File: src/rtl/sap_ctrl_pkg.sv
// Shared opcode values, sequencer state encoding and the control-word layout
// for the SAP control sequencer.
package sap_ctrl_pkg;

    localparam int OP_LDA = 'h0;
    localparam int OP_ADD = 'h1;
    localparam int OP_SUB = 'h2;
    localparam int OP_OUT = 'hE;
    localparam int OP_HLT = 'hF;

    // Encoding chosen so T1..T6 map straight onto the tstate output value.
    typedef enum logic [2:0] {
        ST_IDLE = 3'd0,
        ST_T1   = 3'd1,
        ST_T2   = 3'd2,
        ST_T3   = 3'd3,
        ST_T4   = 3'd4,
        ST_T5   = 3'd5,
        ST_T6   = 3'd6,
        ST_HALT = 3'd7
    } state_t;

    typedef struct packed {
        logic pcOut;
        logic pcInc;
        logic marLoad;
        logic ramOut;
        logic irLoad;
        logic irOut;
        logic aLoad;
        logic aSend;
        logic bLoad;
        logic aluSub;
        logic aluOut;
        logic outLoad;
    } ctrl_word_t;

    localparam ctrl_word_t CW_NONE = '0;

    function automatic logic [2:0] tstateOf(state_t s);
        return (s == ST_IDLE || s == ST_HALT) ? 3'd0 : 3'(s);
    endfunction

endpackage

File: src/rtl/sap_tstate_counter.sv
// T-state register: IDLE -> T1..T6 ring, with an early T4 exit for short
// instructions and a terminal HALT state that only reset leaves.
module sap_tstate_counter
    import sap_ctrl_pkg::*;
(
    input  logic   clk,
    input  logic   reset_n,
    input  logic   run,
    input  logic   adv,
    input  logic   isHalt,
    input  logic   isShort,
    output state_t state
);

    state_t nextState;

    // NOTE: sequential state uses non-blocking assignment so every flop samples pre-edge values.
    always_ff @(posedge clk or negedge reset_n) begin
        if (!reset_n) state <= ST_IDLE;
        else          state <= nextState;
    end

    always_comb begin
        // NOTE: defaulting nextState to state first covers every path and avoids an inferred latch.
        nextState = state;
        case (state)
            ST_IDLE: if (run) nextState = ST_T1;
            ST_T1:   if (adv) nextState = ST_T2;
            ST_T2:   if (adv) nextState = ST_T3;
            ST_T3:   if (adv) nextState = ST_T4;
            ST_T4: begin
                if (adv) begin
                    if (isHalt)       nextState = ST_HALT;
                    else if (isShort) nextState = ST_T1;
                    else              nextState = ST_T5;
                end
            end
            ST_T5:   if (adv) nextState = ST_T6;
            ST_T6:   if (adv) nextState = ST_T1;
            ST_HALT: nextState = ST_HALT;
            default: nextState = ST_IDLE;
        endcase
    end

endmodule

File: src/rtl/sap_control_sequencer.sv
// SAP microcoded control sequencer: decodes T-state plus opcode into one-hot
// register enables and counts retired instructions.
module sap_control_sequencer
    import sap_ctrl_pkg::*;
#(
    parameter int OPW         = 4,
    parameter int SHORT_CYCLE = 0,
    parameter int ICNT_W      = 8
) (
    input  logic              clk,
    input  logic              reset_n,
    input  logic              run,
    input  logic              step_en,
    input  logic              step,
    input  logic [OPW-1:0]    opcode,
    output logic              pc_out,
    output logic              pc_inc,
    output logic              mar_load,
    output logic              ram_out,
    output logic              ir_load,
    output logic              ir_out,
    output logic              a_load,
    output logic              a_send,
    output logic              b_load,
    output logic              alu_sub,
    output logic              alu_out,
    output logic              out_load,
    output logic              halted,
    output logic [2:0]        tstate,
    output logic [ICNT_W-1:0] icount
);

    localparam logic [OPW-1:0] OPC_LDA = OPW'(OP_LDA);
    localparam logic [OPW-1:0] OPC_ADD = OPW'(OP_ADD);
    localparam logic [OPW-1:0] OPC_SUB = OPW'(OP_SUB);
    localparam logic [OPW-1:0] OPC_OUT = OPW'(OP_OUT);
    localparam logic [OPW-1:0] OPC_HLT = OPW'(OP_HLT);

    state_t     state;
    ctrl_word_t cw;
    logic       adv;
    logic       isLda, isAdd, isSub, isOut, isHlt, isNop;
    logic       isShort;
    logic       retire;

    assign adv     = !step_en || step;
    assign isLda   = (opcode == OPC_LDA);
    assign isAdd   = (opcode == OPC_ADD);
    assign isSub   = (opcode == OPC_SUB);
    assign isOut   = (opcode == OPC_OUT);
    assign isHlt   = (opcode == OPC_HLT);
    assign isNop   = !(isLda || isAdd || isSub || isOut || isHlt);
    assign isShort = (SHORT_CYCLE != 0) && (isOut || isNop);

    sap_tstate_counter uCounter (
        .clk     (clk),
        .reset_n (reset_n),
        .run     (run),
        .adv     (adv),
        .isHalt  (isHlt),
        .isShort (isShort),
        .state   (state)
    );

    // Fetch is opcode-independent; opcode only steers T4..T6.
    always_comb begin
        cw = CW_NONE;
        case (state)
            ST_T1: begin cw.pcOut = 1'b1; cw.marLoad = 1'b1; end
            ST_T2: cw.pcInc = 1'b1;
            ST_T3: begin cw.ramOut = 1'b1; cw.irLoad = 1'b1; end
            ST_T4: begin
                if (isLda || isAdd || isSub) begin
                    cw.irOut   = 1'b1;
                    cw.marLoad = 1'b1;
                end else if (isOut) begin
                    cw.aSend   = 1'b1;
                    cw.outLoad = 1'b1;
                end
            end
            ST_T5: begin
                if (isLda) begin
                    cw.ramOut = 1'b1;
                    cw.aLoad  = 1'b1;
                end else if (isAdd || isSub) begin
                    cw.ramOut = 1'b1;
                    cw.bLoad  = 1'b1;
                end
            end
            ST_T6: begin
                if (isAdd || isSub) begin
                    cw.aluOut = 1'b1;
                    cw.aLoad  = 1'b1;
                    cw.aluSub = isSub;
                end
            end
            default: cw = CW_NONE;
        endcase
    end

    // An instruction retires on the advance out of its last T-state; HLT never retires.
    assign retire = adv && (((state == ST_T6) && !isHlt) || ((state == ST_T4) && isShort));

    always_ff @(posedge clk or negedge reset_n) begin
        if (!reset_n)    icount <= '0;
        else if (retire) icount <= icount + ICNT_W'(1);
    end

    assign pc_out   = cw.pcOut;
    assign pc_inc   = cw.pcInc;
    assign mar_load = cw.marLoad;
    assign ram_out  = cw.ramOut;
    assign ir_load  = cw.irLoad;
    assign ir_out   = cw.irOut;
    assign a_load   = cw.aLoad;
    assign a_send   = cw.aSend;
    assign b_load   = cw.bLoad;
    assign alu_sub  = cw.aluSub;
    assign alu_out  = cw.aluOut;
    assign out_load = cw.outLoad;
    assign halted   = (state == ST_HALT);
    assign tstate   = tstateOf(state);

endmodule
File: config.mk
export PLATFORM = ihp-sg13g2
export DESIGN_NAME = sap_control_sequencer
export DESIGN_NICKNAME = d
export VERILOG_FILES = /design/src/rtl/sap_ctrl_pkg.sv /design/src/rtl/sap_tstate_counter.sv /design/src/rtl/sap_control_sequencer.sv
export SDC_FILE = /design/constraint.sdc
export NUM_CORES = 1
export LEC_CHECK = 0
export BUFFER_PORTS_ARGS = -buffer_cell sg13g2_buf_4
export CAP_MARGIN = 10
export CELL_PAD_IN_SITES_DETAIL_PLACEMENT = 2
export CELL_PAD_IN_SITES_GLOBAL_PLACEMENT = 2
export CORE_MARGIN = 22
export CORE_UTILIZATION = 29
export CTS_CLUSTER_DIAMETER = 200
export DETAILED_ROUTE_END_ITERATION = 6
export PLACE_DENSITY_LB_ADDON = 0.1
export SLEW_MARGIN = 5
export SYNTH_ARGS = -nofsm -noshare
export SYNTH_HDL_FRONTEND = slang
export SYNTH_SLANG_ARGS = --single-unit
export TNS_END_PERCENT = 1
File: constraint.sdc
create_clock -name clk -period 1.3 [get_ports clk]
set_input_delay 0.13 -clock clk [delete_from_list [all_inputs] [get_ports clk]]
set_output_delay 0.13 -clock clk [all_outputs]
set_load 0.1 [all_outputs]
File: ihp-sg13g2_excerpts/config.mk
# Some lines of ihp-sg13g2/config.mk
# The design's config.mk overrides what is set with ?=.
export DONT_USE_CELLS += \
sg13g2_lgcp_1 \
sg13g2_sighold \
sg13g2_slgcp_1 \
sg13g2_dfrbp_2
export IO_PLACER_V ?= Metal2
export IO_PLACER_H ?= Metal3
export MIN_ROUTING_LAYER    ?= Metal2
export MAX_ROUTING_LAYER    ?= Metal5
File: ihp-sg13g2_excerpts/tech.lef
# Some lines of ihp-sg13g2/lef/sg13g2_tech.lef
LAYER Metal2
  TYPE ROUTING ;
  DIRECTION VERTICAL ;
  PITCH 0.48 ;
  WIDTH 0.20 ;
END Metal2
LAYER Metal3
  TYPE ROUTING ;
  DIRECTION HORIZONTAL ;
  PITCH 0.42 ;
  WIDTH 0.20 ;
END Metal3
LAYER Metal4
  TYPE ROUTING ;
  DIRECTION VERTICAL ;
  PITCH 0.48 ;
  WIDTH 0.20 ;
END Metal4
LAYER Metal5
  TYPE ROUTING ;
  DIRECTION HORIZONTAL ;
  PITCH 0.42 ;
  WIDTH 0.20 ;
END Metal5
# Some lines of ihp-sg13g2/lef/sg13g2_stdcell.lef
SITE CoreSite
  CLASS CORE ;
  SIZE 0.48 BY 3.78 ;
END CoreSite
File: ihp-sg13g2_excerpts/setRC.tcl
# Some lines of ihp-sg13g2/setRC.tcl
# kohm/um and pF/um, for estimates until the routed wires are extracted.
set_layer_rc -layer Metal2 -resistance 2.53519E-03 -capacitance 1.69121E-04
set_layer_rc -layer Metal3 -resistance 1.54329E-03 -capacitance 1.82832E-04
set_layer_rc -layer Metal4 -resistance 6.31424E-04 -capacitance 1.66454E-04
set_layer_rc -layer Metal5 -resistance 6.84051E-04 -capacitance 8.57431E-05
set_wire_rc -signal -resistance 2.07259E-03 -capacitance 1.73072E-04
set_wire_rc -clock -resistance 2.48603E-03 -capacitance 1.44812E-04
File: ihp-sg13g2_excerpts/cells.lib
/* An excerpt, not the whole library; the values are those that the flow read. Cells: for some kinds
   of gate, the type with the most total area after synthesis of run 1. Some cells of the worst
   setup path after layout of run 1 are included. Delay tables are given for some arcs of that path,
   cut to the rows and columns near its slews and loads. Further tables are examples, with their
   first few index points only. Everything else is left out. */
/* ihp-sg13g2/lib/sg13g2_stdcell_typ_1p20V_25C.lib */
library (sg13g2_stdcell_typ_1p20V_25C) {
  delay_model : table_lookup;
  capacitive_load_unit (1,pf);
  leakage_power_unit : "1pW";
  time_unit : "1ns";
  voltage_unit : "1V";
  nom_temperature : 25;
  nom_voltage : 1.2;
  operating_conditions (sg13g2_stdcell_typ_1p20V_25C) {
    process : 1;
    temperature : 25;
    voltage : 1.2;
  }
  power_lut_template (POWER_7x7ds1) {
    variable_1 : input_transition_time;
    variable_2 : total_output_net_capacitance;
  }
  lu_table_template (TIMING_DELAY_7x7ds1) {
    variable_1 : input_net_transition;
    variable_2 : total_output_net_capacitance;
  }
  power_lut_template (passive_POWER_7x1ds1) {
    variable_1 : input_transition_time;
  }
  cell (sg13g2_and2_1) {
    area : 9.072;
    cell_leakage_power : 137.61;
    pin (X) {
      direction : "output";
      function : "(A*B)";
      max_capacitance : 0.3;
      timing () {
        related_pin : "B";
        timing_sense : positive_unate;
        timing_type : combinational;
        cell_fall (TIMING_DELAY_7x7ds1) {
          index_1 ("0.0186, 0.0966");
          index_2 ("0.001, 0.0234");
          values ( \
            "0.0614448, 0.117965", \
            "0.0973659, 0.155017" \
          );
        }
      }
    }
    pin (A) {
      direction : "input";
      capacitance : 0.00254256;
    }
    pin (B) {
      direction : "input";
      capacitance : 0.00253612;
    }
  }
  cell (sg13g2_buf_1) {
    area : 7.2576;
    pin (X) {
      direction : "output";
      function : "A";
      max_capacitance : 0.3;
      timing () {
        related_pin : "A";
        timing_sense : positive_unate;
        timing_type : combinational;
        cell_rise (TIMING_DELAY_7x7ds1) {
          index_1 ("0.0186, 0.0966");
          index_2 ("0.0234, 0.039");
          values ( \
            "0.115315, 0.158891", \
            "0.149228, 0.192875" \
          );
        }
      }
    }
    pin (A) {
      direction : "input";
      capacitance : 0.00226339;
    }
  }
  cell (sg13g2_buf_2) {
    area : 9.072;
    pin (X) {
      direction : "output";
      function : "A";
      max_capacitance : 0.6;
      timing () {
        related_pin : "A";
        timing_sense : positive_unate;
        timing_type : combinational;
        cell_rise (TIMING_DELAY_7x7ds1) {
          index_1 ("0.0966, 0.174");
          index_2 ("0.001, 0.0468, 0.078");
          values ( \
            "0.0935084, 0.164723, 0.20844", \
            "0.117733, 0.190429, 0.234213" \
          );
        }
      }
    }
    pin (A) {
      direction : "input";
      capacitance : 0.00261926;
    }
  }
  cell (sg13g2_buf_4) {
    area : 14.5152;
    pin (X) {
      direction : "output";
      function : "A";
      max_capacitance : 1.2;
      timing () {
        related_pin : "A";
        timing_sense : positive_unate;
        timing_type : combinational;
        cell_fall (TIMING_DELAY_7x7ds1) {
          index_1 ("0.0186, 0.0966, 0.174");
          index_2 ("0.0936, 0.156");
          values ( \
            "0.126646, 0.162059", \
            "0.165055, 0.200625", \
            "0.191821, 0.227359" \
          );
        }
      }
    }
    pin (A) {
      direction : "input";
      capacitance : 0.00370215;
    }
  }
  cell (sg13g2_dfrbpq_1) {
    area : 48.9888;
    cell_leakage_power : 510.516;
    pin (Q) {
      direction : "output";
      function : "IQ";
      max_capacitance : 0.3;
      timing () {
        related_pin : "CLK";
        timing_sense : non_unate;
        timing_type : rising_edge;
        cell_rise (TIMING_DELAY_7x7ds1) {
          index_1 ("0.0186, 0.0966");
          index_2 ("0.0234, 0.039");
          values ( \
            "0.221556, 0.264872", \
            "0.259702, 0.303134" \
          );
        }
      }
    }
    pin (CLK) {
      direction : "input";
      capacitance : 0.00276968;
      internal_power () {
        rise_power (passive_POWER_7x1ds1) {
          index_1 ("0.0186, 0.0966, 0.174");
          values ( \
            "0.0110468, 0.0106605, 0.0106869" \
          );
        }
      }
    }
    pin (D) {
      direction : "input";
      capacitance : 0.00141962;
    }
    pin (RESET_B) {
      direction : "input";
      capacitance : 0.00508666;
    }
    ff (IQ,IQN) {
      clear : "RESET_B'";
      clocked_on : "CLK";
      next_state : "D";
    }
  }
  cell (sg13g2_nand2_1) {
    area : 7.2576;
    cell_leakage_power : 81.2456;
    pin (Y) {
      direction : "output";
      function : "!(A*B)";
      max_capacitance : 0.3;
      timing () {
        related_pin : "B";
        timing_sense : negative_unate;
        timing_type : combinational;
        cell_fall (TIMING_DELAY_7x7ds1) {
          index_1 ("0.0966, 0.174");
          index_2 ("0.001, 0.0234");
          values ( \
            "0.0596944, 0.16506", \
            "0.0739712, 0.196359" \
          );
        }
      }
    }
    pin (A) {
      direction : "input";
      capacitance : 0.00288593;
    }
    pin (B) {
      direction : "input";
      capacitance : 0.00297812;
    }
  }
  cell (sg13g2_nor2_1) {
    area : 7.2576;
    cell_leakage_power : 82.9235;
    pin (Y) {
      direction : "output";
      function : "!(A+B)";
      max_capacitance : 0.3;
    }
    pin (A) {
      direction : "input";
      capacitance : 0.00304068;
    }
    pin (B) {
      direction : "input";
      capacitance : 0.00291906;
    }
  }
  cell (sg13g2_xnor2_1) {
    area : 14.5152;
    cell_leakage_power : 194.767;
    pin (Y) {
      direction : "output";
      function : "!(A^B)";
      max_capacitance : 0.3;
      internal_power () {
        related_pin : "B";
        rise_power (POWER_7x7ds1) {
          index_1 ("0.0186, 0.0966");
          index_2 ("0.001, 0.0234, 0.039");
          values ( \
            "0.00795466, 0.0079216, 0.00774113", \
            "0.00761747, 0.00777512, 0.00773681" \
          );
        }
      }
    }
    pin (A) {
      direction : "input";
      capacitance : 0.00562179;
    }
    pin (B) {
      direction : "input";
      capacitance : 0.00508831;
    }
  }
}
* After elaboration in Yosys (flattened, before gate mapping)
Cells that the tools add are included.
Operators by class: add/subtract/negate cells 1, multipliers 0, div/mod/pow operators 0, $lt $le $gt $ge 0, equality and inequality tests 18, shift-type cells 0, muxes and demuxes 28, bitwise operators 0, reduce and logical (&&, ||, !) cells 12
Operator list (count):
- $mux W3 | 8
- $pmux W3 S8 | 1
- $ne A2 B2 Y1 const B | 7
- $mux W1 | 13
- $eq A3 B3 Y1 const B | 4
- $add A8 B1 Y8 const B | 1
- $eq A4 B4 Y1 const B | 2
- $reduce_and A7 Y1 | 1
- $eq A3 B2 Y1 const B | 2
- $mux W2 | 3
- $pmux W1 S2 | 3
- $logic_or A1 B1 Y1 | 5
- $eq A4 B1 Y1 const B | 1
- $eq A4 B2 Y1 const B | 1
- $logic_not A4 Y1 | 1
- $eq A3 B1 Y1 const B | 1
- $logic_not A3 Y1 | 1
- $logic_and A1 B1 Y1 | 2
- $logic_not A1 Y1 | 2
Word-level totals: register bits after elaboration 11, latch bits 0, bits in writable memories 0, ROM bits 0, output and inout port bits 24, memories kept 0

* Logic depth before layout (Yosys ltp)
Gate-level depths: netlist of run 1.
word-level depth 5, mapped depth 5, gate-level depth less buffers 4

* By module
From an unflattened synthesis of run 1, not the netlist that was laid out.
Second synthesis, totals: cells, all modules 79, area, all modules 1242.9 um2
By module, submodules not included:
- sap_control_sequencer | instances 1, cells an instance 60, area an instance 930.8 um2, sequential area each 391.9 um2
- sap_tstate_counter | instances 1, cells an instance 19, area an instance 312.1 um2, sequential area each 147.0 um2

* Least setup slack after synthesis of run 1
Ideal clock, no wire load.
path kind reg2out, from reg uCounter.state[0], to out out_load, data arrival time 2265 ps, required time 1170 ps, path slack -1095 ps, cell stages (with the launch flop) 5, path buffers 3, cell sequence dfrbpq_1 -> buf_8 -> buf_1 -> nor4_1 -> buf_1
On the way: cells in the longest elaborated chain, start to end 2
Ends and longest elaborated chain:
- start: declaration | line sap_tstate_counter.sv:12 | output state_t state
- start signal: assignment | line sap_tstate_counter.sv:20 | else state <= nextState;
- $eq A3 B3 Y1
- $mux W1
- end: declaration | line sap_control_sequencer.sv:27 | output logic out_load,
No other way between the ends.

* Final worst setup path of run 1
from reg uCounter.state[0], to out tstate[1]
On the way: cells in the longest elaborated chain, start to end 3, elaborated cells between the ends (all ways) 4
Ends and longest elaborated chain:
- $eq A3 B3 Y1 or $logic_not A3 Y1 (tied branches) | line sap_ctrl_pkg.sv:41 | return (s == ST_IDLE || s == ST_HALT) ? 3'd0 : 3'(s);
- $logic_or A1 B1 Y1 (*) | line sap_ctrl_pkg.sv:41
- $mux W3 (*) | line sap_ctrl_pkg.sv:41
- end: declaration | line sap_control_sequencer.sv:29 | output logic [2:0] tstate,
Mark *: on every way between the ends. The rest lies on a longest branch, timed or not.

* Use of the excerpt's cells after synthesis of run 1
Instances and area:
- dfrbpq_1 | count 11, total area 538.9 um2
- xnor2_1 | count 8, total area 116.1 um2
- nor2_1 | count 8, total area 58.1 um2
- nand2_1 | count 7, total area 50.8 um2
- and2_1 | count 5, total area 45.4 um2
- buf_1 | count 4, total area 29.0 um2
- other types (20) | count 39, total area 428.2 um2
- all cells | count 82, total area 1266.4 um2

* Slew, load and delay along the final worst setup path of run 1
Extracted parasitics: loads include the wires, and delays are computed at the effective capacitance, not at the whole load.
Start of the path: path kind reg2out, clock arrival at the launching flip-flop 0.1664 ns
Arc by arc:
- dfrbpq_1 | timing arc CLK->Q, edge in and out rise->rise, wire delay to the input 0.0000 ns, input slew 0.0651 ns, fanout 6, output load 0.0282 pF, arc delay 0.2575 ns, output arrival 0.4238 ns
- buf_2 | timing arc A->X, edge in and out rise->rise, wire delay to the input 0.0002 ns, input slew 0.1202 ns, fanout 7, output load 0.0313 pF, arc delay 0.1481 ns, output arrival 0.5721 ns
- buf_1 | timing arc A->X, edge in and out rise->rise, wire delay to the input 0.0002 ns, input slew 0.0747 ns, fanout 6, output load 0.0298 pF, arc delay 0.1573 ns, output arrival 0.7296 ns
- nand2_1 | timing arc B->Y, edge in and out rise->fall, wire delay to the input 0.0004 ns, input slew 0.1272 ns, fanout 2, output load 0.0091 pF, arc delay 0.1058 ns, output arrival 0.8358 ns
- and2_1 | timing arc B->X, edge in and out fall->fall, wire delay to the input 0.0000 ns, input slew 0.0722 ns, fanout 1, output load 0.0061 pF, arc delay 0.0991 ns, output arrival 0.9349 ns
- buf_4 | timing arc A->X, edge in and out fall->fall, wire delay to the input 0.0001 ns, input slew 0.0302 ns, fanout 1, output load 0.1025 pF, arc delay 0.1363 ns, output arrival 1.0714 ns
At the end point: data arrival time 1.0730 ns, required time 1.1700 ns, path slack 0.0970 ns

==> flow_metrics.py, run 1 <==
metrics = {
    "outcome": {
        "outcome": "finished clean",
    },
    "synth": {
        "synth_top_cell_by_area": "dfrbpq_1",
        "yosysWarnings": 1,
        "netlist.area_leader.share_pct": 42.6,
        "synth_fp_nets": 91,
        "netlist_area_um2": 1270,
        "seq_area_frac_synth_pct": 42.6,
        "syn_inst": 82,
        "synth-seq-cells": 11,
        "synth.distinct_cells": 26,
        "synth_area_per_cell_um2": 15.4,
        "netlist_top_cells_area": "dfrbpq_1, xnor2_1, nor2_1",
    },
    "drt": {
        "drt_iter0_drc": 11,
        "viasPerCell": 5.65,
        "wl_metal3_um": 1300,
        "route.detailed.drc": 0,
        "postRouteAntennaNets": 0,
        "drt_wl_total_um": 3520,
        "num_vias": 667,
        "wl_per_cell_um": 29.8,
        "drt_first_pass_iters": 4,
        "dr_wl_metal4_um": 19,
        "drt-metal2-wl_um": 2190,
    },
    "sta": {
        "min_period_over_period_pct": 92.5,
        "hold_viol_final": 0,
        "clock_skew_ns": 0.00252,
        "tightest_slew_ns": 0.273,
        "report.final.slew_viol_count": 0,
        "setup_viol": 0,
        "rsz0062_at_grt": "no",
        "tns_ns": 0,
        "clock.fmax_mhz": 831,
        "drv_fanout": 0,
        "fin_crit_ns": 1.20,
        "relSlewSlack_pct": 89.1,
    },
    "clock_tree": {
        "path_clk_slew_ns": 0.07,
        "ctsHoldBuffers": 0,
        "numCtsBuffers": 3,
        "clk_latency_ns": 0.17,
        "cts_htree_levels": 1,
        "cts_root_buffer": "buf_2",
        "cts_sinks": 11,
        "cts_tree": "done",
        "cts_buffer_depth": 2,
    },
    "worst_setup_path": {
        "cpLargestDelayFamily": "buffers and inverters",
        "crit_fanout": 7,
        "critical_path_class": "reg -> out",
        "r2r_slack_ns": 0.15,
        "cp.arrival_ns": 1.07,
        "path_buf_inv": 3,
        "critPathLaunchType": "register",
        "slowest_delay_ns": 0.26,
        "crit_chain": "buf_2 -> buf_1 -> nand2_1 -> and2_1 -> buf_4",
        "cp.required_ns": 1.17,
        "endpoint_kind": "output pin",
        "cp_slowest_cell": "dfrbpq_1",
    },
    "flow_run": {
        "drv_cap": 0,
    },
    "global_route": {
        "grt_pass1_wl_um": 5570,
        "grt_pass1_vias": 750,
        "grt_overflow": 0,
        "track_usage_pct": 4.23,
        "grt_max_degree": 9,
        "antenna_found_initial": 0,
    },
    "place": {
        "hpwl_um": 3010,
        "place_congestion": 0.513,
        "place_inst": 114,
        "io_buffers": 32,
    },
    "floorplanning": {
        "initial_utilization_pct": 30.0,
        "fp.dieH_um": 110,
        "row_count": 17,
        "taps": 0,
        "ios": 33,
        "core-area_um2": 4230,
        "chipWidth_um": 110,
        "die_area_um2": 12100,
    },
    "finish": {
        "fin_nets": 128,
        "antenna_cells": 0,
        "areaGrowthSynthToFinish_pct": 42.0,
        "layout.cells.non_filler": 118,
        "multi_input_area_um2": 697,
        "fillers": 295,
        "drive_gt1_share_pct": 37.3,
        "seq_area_um2": 543,
    },
    "pwr": {
        "power_leakage_nw": 159,
        "vdd_drop_max_v": 0.00527,
        "cellPowerDensity_nw_per_um2": 1250,
        "fin_total_pwr_mw": 2.26,
    },
    "min_path": {
        "hold_path.class": "in -> async",
    },
}
-- cell usage after synthesis --
cell type and instances:
nand3_1 3, buf_8 1, nor3_2 1, a221oi_1 1, a21o_1 1, nand2b_1 4
nor3_1 4, and4_1 2, nand2_1 7, nor4_1 3, or2_1 3, mux2_1 1
xnor2_1 8, a22oi_1 1, nor2_1 8, nand3b_1 1, o21ai_1 3, nor2b_1 1
a21oi_1 1, and2_1 5, nand4_1 3, and3_1 1, dfrbpq_1 11, xor2_1 2
buf_1 4, inv_1 2
-- routing by layer --
layer,up-vias,GRT usage [%],share of wire (%)
Metal1,361,-,-
Metal2,300,12.4,62
Metal3,6,5.45,37
Metal4,0,0,0.54
Metal5,-,0,0
-- kinds of logic after synthesis --
| kind of cell | count (synthesis) | synth area share, % |
|---|---|---|
| AO/OA/AOI/OAI | 7 | 5.87 |
| flip-flops | 11 | 42.6 |
| multiplexers | 1 | 1.43 |
| XOR/XNOR | 10 | 11.5 |
| AND/OR/NAND/NOR | 46 | 33.7 |
| buffers and inverters | 7 | 5.01 |
-- final cells by class --
type                    count  share of cell area [%]
multi-input cells          64                    38.7
clock buffers               3                    1.51
clock inverters             1                   0.303
inverters                   2                   0.605
flip-flops and latches     11                    30.2
repair buffers             37                    28.7
-- through the flow --
step                      util [%]  area [um2]  setup slack (ns)  hold slack [ns]
after global routing          42.6        1800           0.00687            0.125
after CTS                     42.2        1780            0.0189            0.139
after detailed placement      41.3        1750             0.141            0.279
after global placement        41.3        1750             0.220            0.275
final                         42.6        1800            0.0970            0.144
after floorplan                  -        1300            -0.436            0.227
-- cells in the final DEF, fill, tap and decap left out, types with 2 or more instances in the layout --
cell type  synthesis  routed
nand2b_1           4       4
and4_1             2       2
nand4_1            3       3
nand3_1            3       3
inv_1              2       3
o21ai_1            3       3
xnor2_1            8       8
or2_1              3       3
nor2_1             8       8
dfrbpq_2           0       2
buf_1              4       2
buf_2              0       6
and2_1             5       5
buf_4              0      31
nand2_1            7       7
nor4_2             0       3
nor3_1             4       4
dfrbpq_1          11       9
xor2_1             2       2
-- report_power, final --
part | switching, mW | internal, mW
combinational | 1.01 | 0.405
sequential | 0.104 | 0.622
clock | 0.0711 | 0.0485
-- flip-flops by register name, indices dropped and copies added, names as in the netlist --
| signal | flops |
|---|---|
| icount | 8 |
| uCounter.state | 3 |
-- final timing paths --
path / start / to / cells after the start
max in group asynchronous: reset_n / icount[3] / 2
min: reset_n / icount[5] / 1
max: uCounter.state[0] / tstate[1] / 5
min in group clk: run / uCounter.state[0] / 4
max reg2reg: uCounter.state[0] / icount[6] / 4
min reg2reg: icount[7] / icount[7] / 1
-- timing repair --
item                                    CTS  global route
gates resized for setup                   1             5
endpoints found under the setup margin    1             3
setup buffers                             0             0
(Power assumes the default switching activity.)
==> run 2: changes to the inputs <==
--- a/config.mk
+++ b/config.mk
@@ -18,4 +18,5 @@
 export SYNTH_ARGS = -nofsm -noshare
 export SYNTH_HDL_FRONTEND = slang
+export SYNTH_HIERARCHICAL = 1
 export SYNTH_SLANG_ARGS = --single-unit
 export TNS_END_PERCENT = 1
==> constraint.sdc (replaced) <==
create_clock -name clk -period 1.3 [get_ports clk]
set_input_delay 0.195 -clock clk [delete_from_list [all_inputs] [get_ports clk]]
set_output_delay 0.195 -clock clk [all_outputs]
set_load 0.1 [all_outputs]
==> flow_metrics.py, run 2 <==
metrics = {
    "outcome": {
        "outcome": "finished clean",
    },
    "finish": {
        "fin_nets": 137,
        "areaGrowthSynthToFinish_pct": 56.4,
        "most-common-layout-cells": "buf_4, dfrbpq_1, buf_1, xnor2_1, buf_2",
        "largest_register_ff_count": 8,
        "antenna_cells": 0,
        "layout.cells.non_filler": 127,
        "drive_gt1_share_pct": 39.4,
        "top_register": "icount",
        "final_common_cell": "buf_4",
        "fillers": 284,
        "reg_top3": "icount (8), uCounter/state (3)",
    },
    "synth": {
        "netlist.area_leader.share_pct": 43.4,
        "synth-seq-cells": 11,
        "netlist_area_um2": 1240,
        "synth_compound_area_share_pct": 8.03,
        "yosysWarnings": 4,
        "synth.distinct_cells": 28,
        "synthSimpleGateAreaFrac_pct": 33.7,
        "synth_comb_area_leader": "simple AND/OR/NAND/NOR gates",
        "synth_fp_nets": 88,
        "synth_top_cell_by_area": "dfrbpq_1",
        "synth_mux_area_share_pct": 1.46,
        "seq_area_frac_synth_pct": 43.4,
        "yosys-top-cells-count": "dfrbpq_1, xnor2_1, and2_1, nor2_1",
        "netlist_top_cells_area": "dfrbpq_1, xnor2_1, and2_1",
        "syn_inst": 79,
        "synthXorXnorAreaFrac_pct": 10.5,
        "synth_area_per_cell_um2": 15.7,
        "synthFlopType": "dfrbpq_1",
        "yosys.cell_count.top_type": "dfrbpq_1",
    },
    "pwr": {
        "cellPowerDensity_nw_per_um2": 1200,
        "power_leakage_nw": 152,
        "fin_total_pwr_mw": 2.34,
        "vdd_drop_max_v": 0.00719,
    },
    "sta": {
        "clock.fmax_mhz": 802,
        "min_period_over_period_pct": 95.9,
        "drv_fanout": 0,
        "setup_viol": 0,
        "clock_skew_ns": 0.00797,
        "report.final.slew_viol_count": 0,
        "hold_viol_final": 0,
        "rsz0062_at_grt": "yes",
        "relSlewSlack_pct": 87.3,
        "fin_crit_ns": 1.25,
        "tightest_slew_ns": 0.320,
    },
    "flow_run": {
        "drv_cap": 0,
    },
    "drt": {
        "postRouteAntennaNets": 0,
        "drt_first_pass_iters": 3,
        "num_vias": 670,
        "drt_iter0_drc": 16,
        "drt_wl_total_um": 3380,
        "route.detailed.drc": 0,
        "wl_per_cell_um": 26.6,
        "viasPerCell": 5.28,
    },
    "global_route": {
        "grt_overflow": 0,
        "antenna_found_initial": 0,
        "grt_pass1_wl_um": 4950,
        "grt_pass1_vias": 746,
        "track_usage_pct": 3.82,
        "grt_max_degree": 9,
    },
    "clock_tree": {
        "cts_sinks": 11,
        "cts_buffer_depth": 2,
        "cts_root_buffer": "buf_2",
        "clk_latency_ns": 0.17,
        "cts_htree_levels": 1,
        "path_clk_slew_ns": 0.07,
        "ctsHoldBuffers": 0,
        "numCtsBuffers": 3,
        "cts_tree": "done",
    },
    "floorplanning": {
        "chipWidth_um": 109,
        "die_area_um2": 12000,
        "fp.dieH_um": 109,
        "taps": 0,
        "initial_utilization_pct": 29.6,
        "core-area_um2": 4190,
        "row_count": 17,
        "ios": 33,
    },
    "worst_setup_path": {
        "worstReg2RegEnd": "icount[1]",
        "cp.arrival_ns": 1.05,
        "crit_chain": "inv_4 -> or3_2 -> buf_4 -> nor3_1 -> buf_8",
        "regToRegStartpoint": "uCounter/state[0]",
        "slowest_delay_ns": 0.24,
        "cp_slowest_cell": "dfrbpq_2",
        "critical_path_class": "reg -> out",
        "crit_fanout": 6,
        "critPathLaunchType": "register",
        "endpoint_kind": "output pin",
        "r2r_slack_ns": 0.18,
        "r2r_cells": 5,
        "cp.required_ns": 1.11,
    },
    "place": {
        "place_inst": 118,
        "place_congestion": 0.512,
        "hpwl_um": 2770,
        "io_buffers": 32,
    },
    "min_path": {
        "hold_path.class": "in -> async",
    },
}
## run 2: final cells by class
type | instances | area [um2] | share of cell area (%)
Clock buffer | 3 | 27.2 | 1.40
Inverter | 4 | 27.2 | 1.40
Multi-Input combinational cell | 62 | 697 | 35.9
Clock inverter | 1 | 5.44 | 0.280
Tie cell | 1 | 7.26 | 0.373
Timing Repair Buffer | 45 | 639 | 32.9
Sequential cell | 11 | 541 | 27.8
## run 2: worst max-delay path by stage
stage / startpoint / to / depth (start not counted)
after floorplan: uCounter/state[2] / mar_load / 4
after global placement: uCounter/state[0] / a_load / 5
after detailed placement: uCounter/state[0] / a_load / 5
after CTS: uCounter/state[2] / mar_load / 5
after global routing: uCounter/state[2] / mar_load / 5
final: uCounter/state[2] / b_load / 5
## run 2: cell families after synthesis
family | Yosys count
DFF | 11
AOI/OAI and AO/OA | 10
and+or+nand+nor | 42
other | 1
buffers and inverters | 5
xor gates and xnor gates | 9
muxes | 1
## run 2: layer usage
layer,up-vias,share of wire (%),global-route usage (%),routed length (um)
Metal1,378,-,-,-
Metal2,290,57,9.59,1940
Metal3,2,42,6.13,1440
Metal4,0,0.27,0,9
Metal5,-,0,0,0
## run 2: worst max-delay path: cells and delay by family (launching register included)
kind	cells	cell delay [ns]
simple gates	2	0.36
buf+inv	3	0.28
flops	1	0.24
## run 2: timing repair
item,4_1_cts,5_1_grt
setup buffers,0,5
resized for setup,2,10
pin swaps,0,4
setup endpoints to repair,2,6
## run 2: through the flow
| step | setup WS (ns) | cell area, um2 | utilization, % | setup TNS, ns | hold WS [ns] |
|---|---|---|---|---|---|
| after floorplan | -0.462 | 1270 | - | -2.42 | 0.292 |
| after global placement | 0.186 | 1790 | 42.6 | 0 | 0.278 |
| after detailed placement | 0.164 | 1790 | 42.6 | 0 | 0.280 |
| after CTS | 0.0102 | 1820 | 43.5 | 0 | 0.196 |
| after global routing | -0.0274 | 1940 | 46.3 | -0.113 | 0.175 |
| final | 0.0528 | 1940 | 46.3 | 0 | 0.201 |
## run 2: power breakdown
part	internal, mW	switching, mW
clock network	0.0484	0.0708
registers	0.614	0.0850
logic	0.474	1.05
total	1.14	1.20
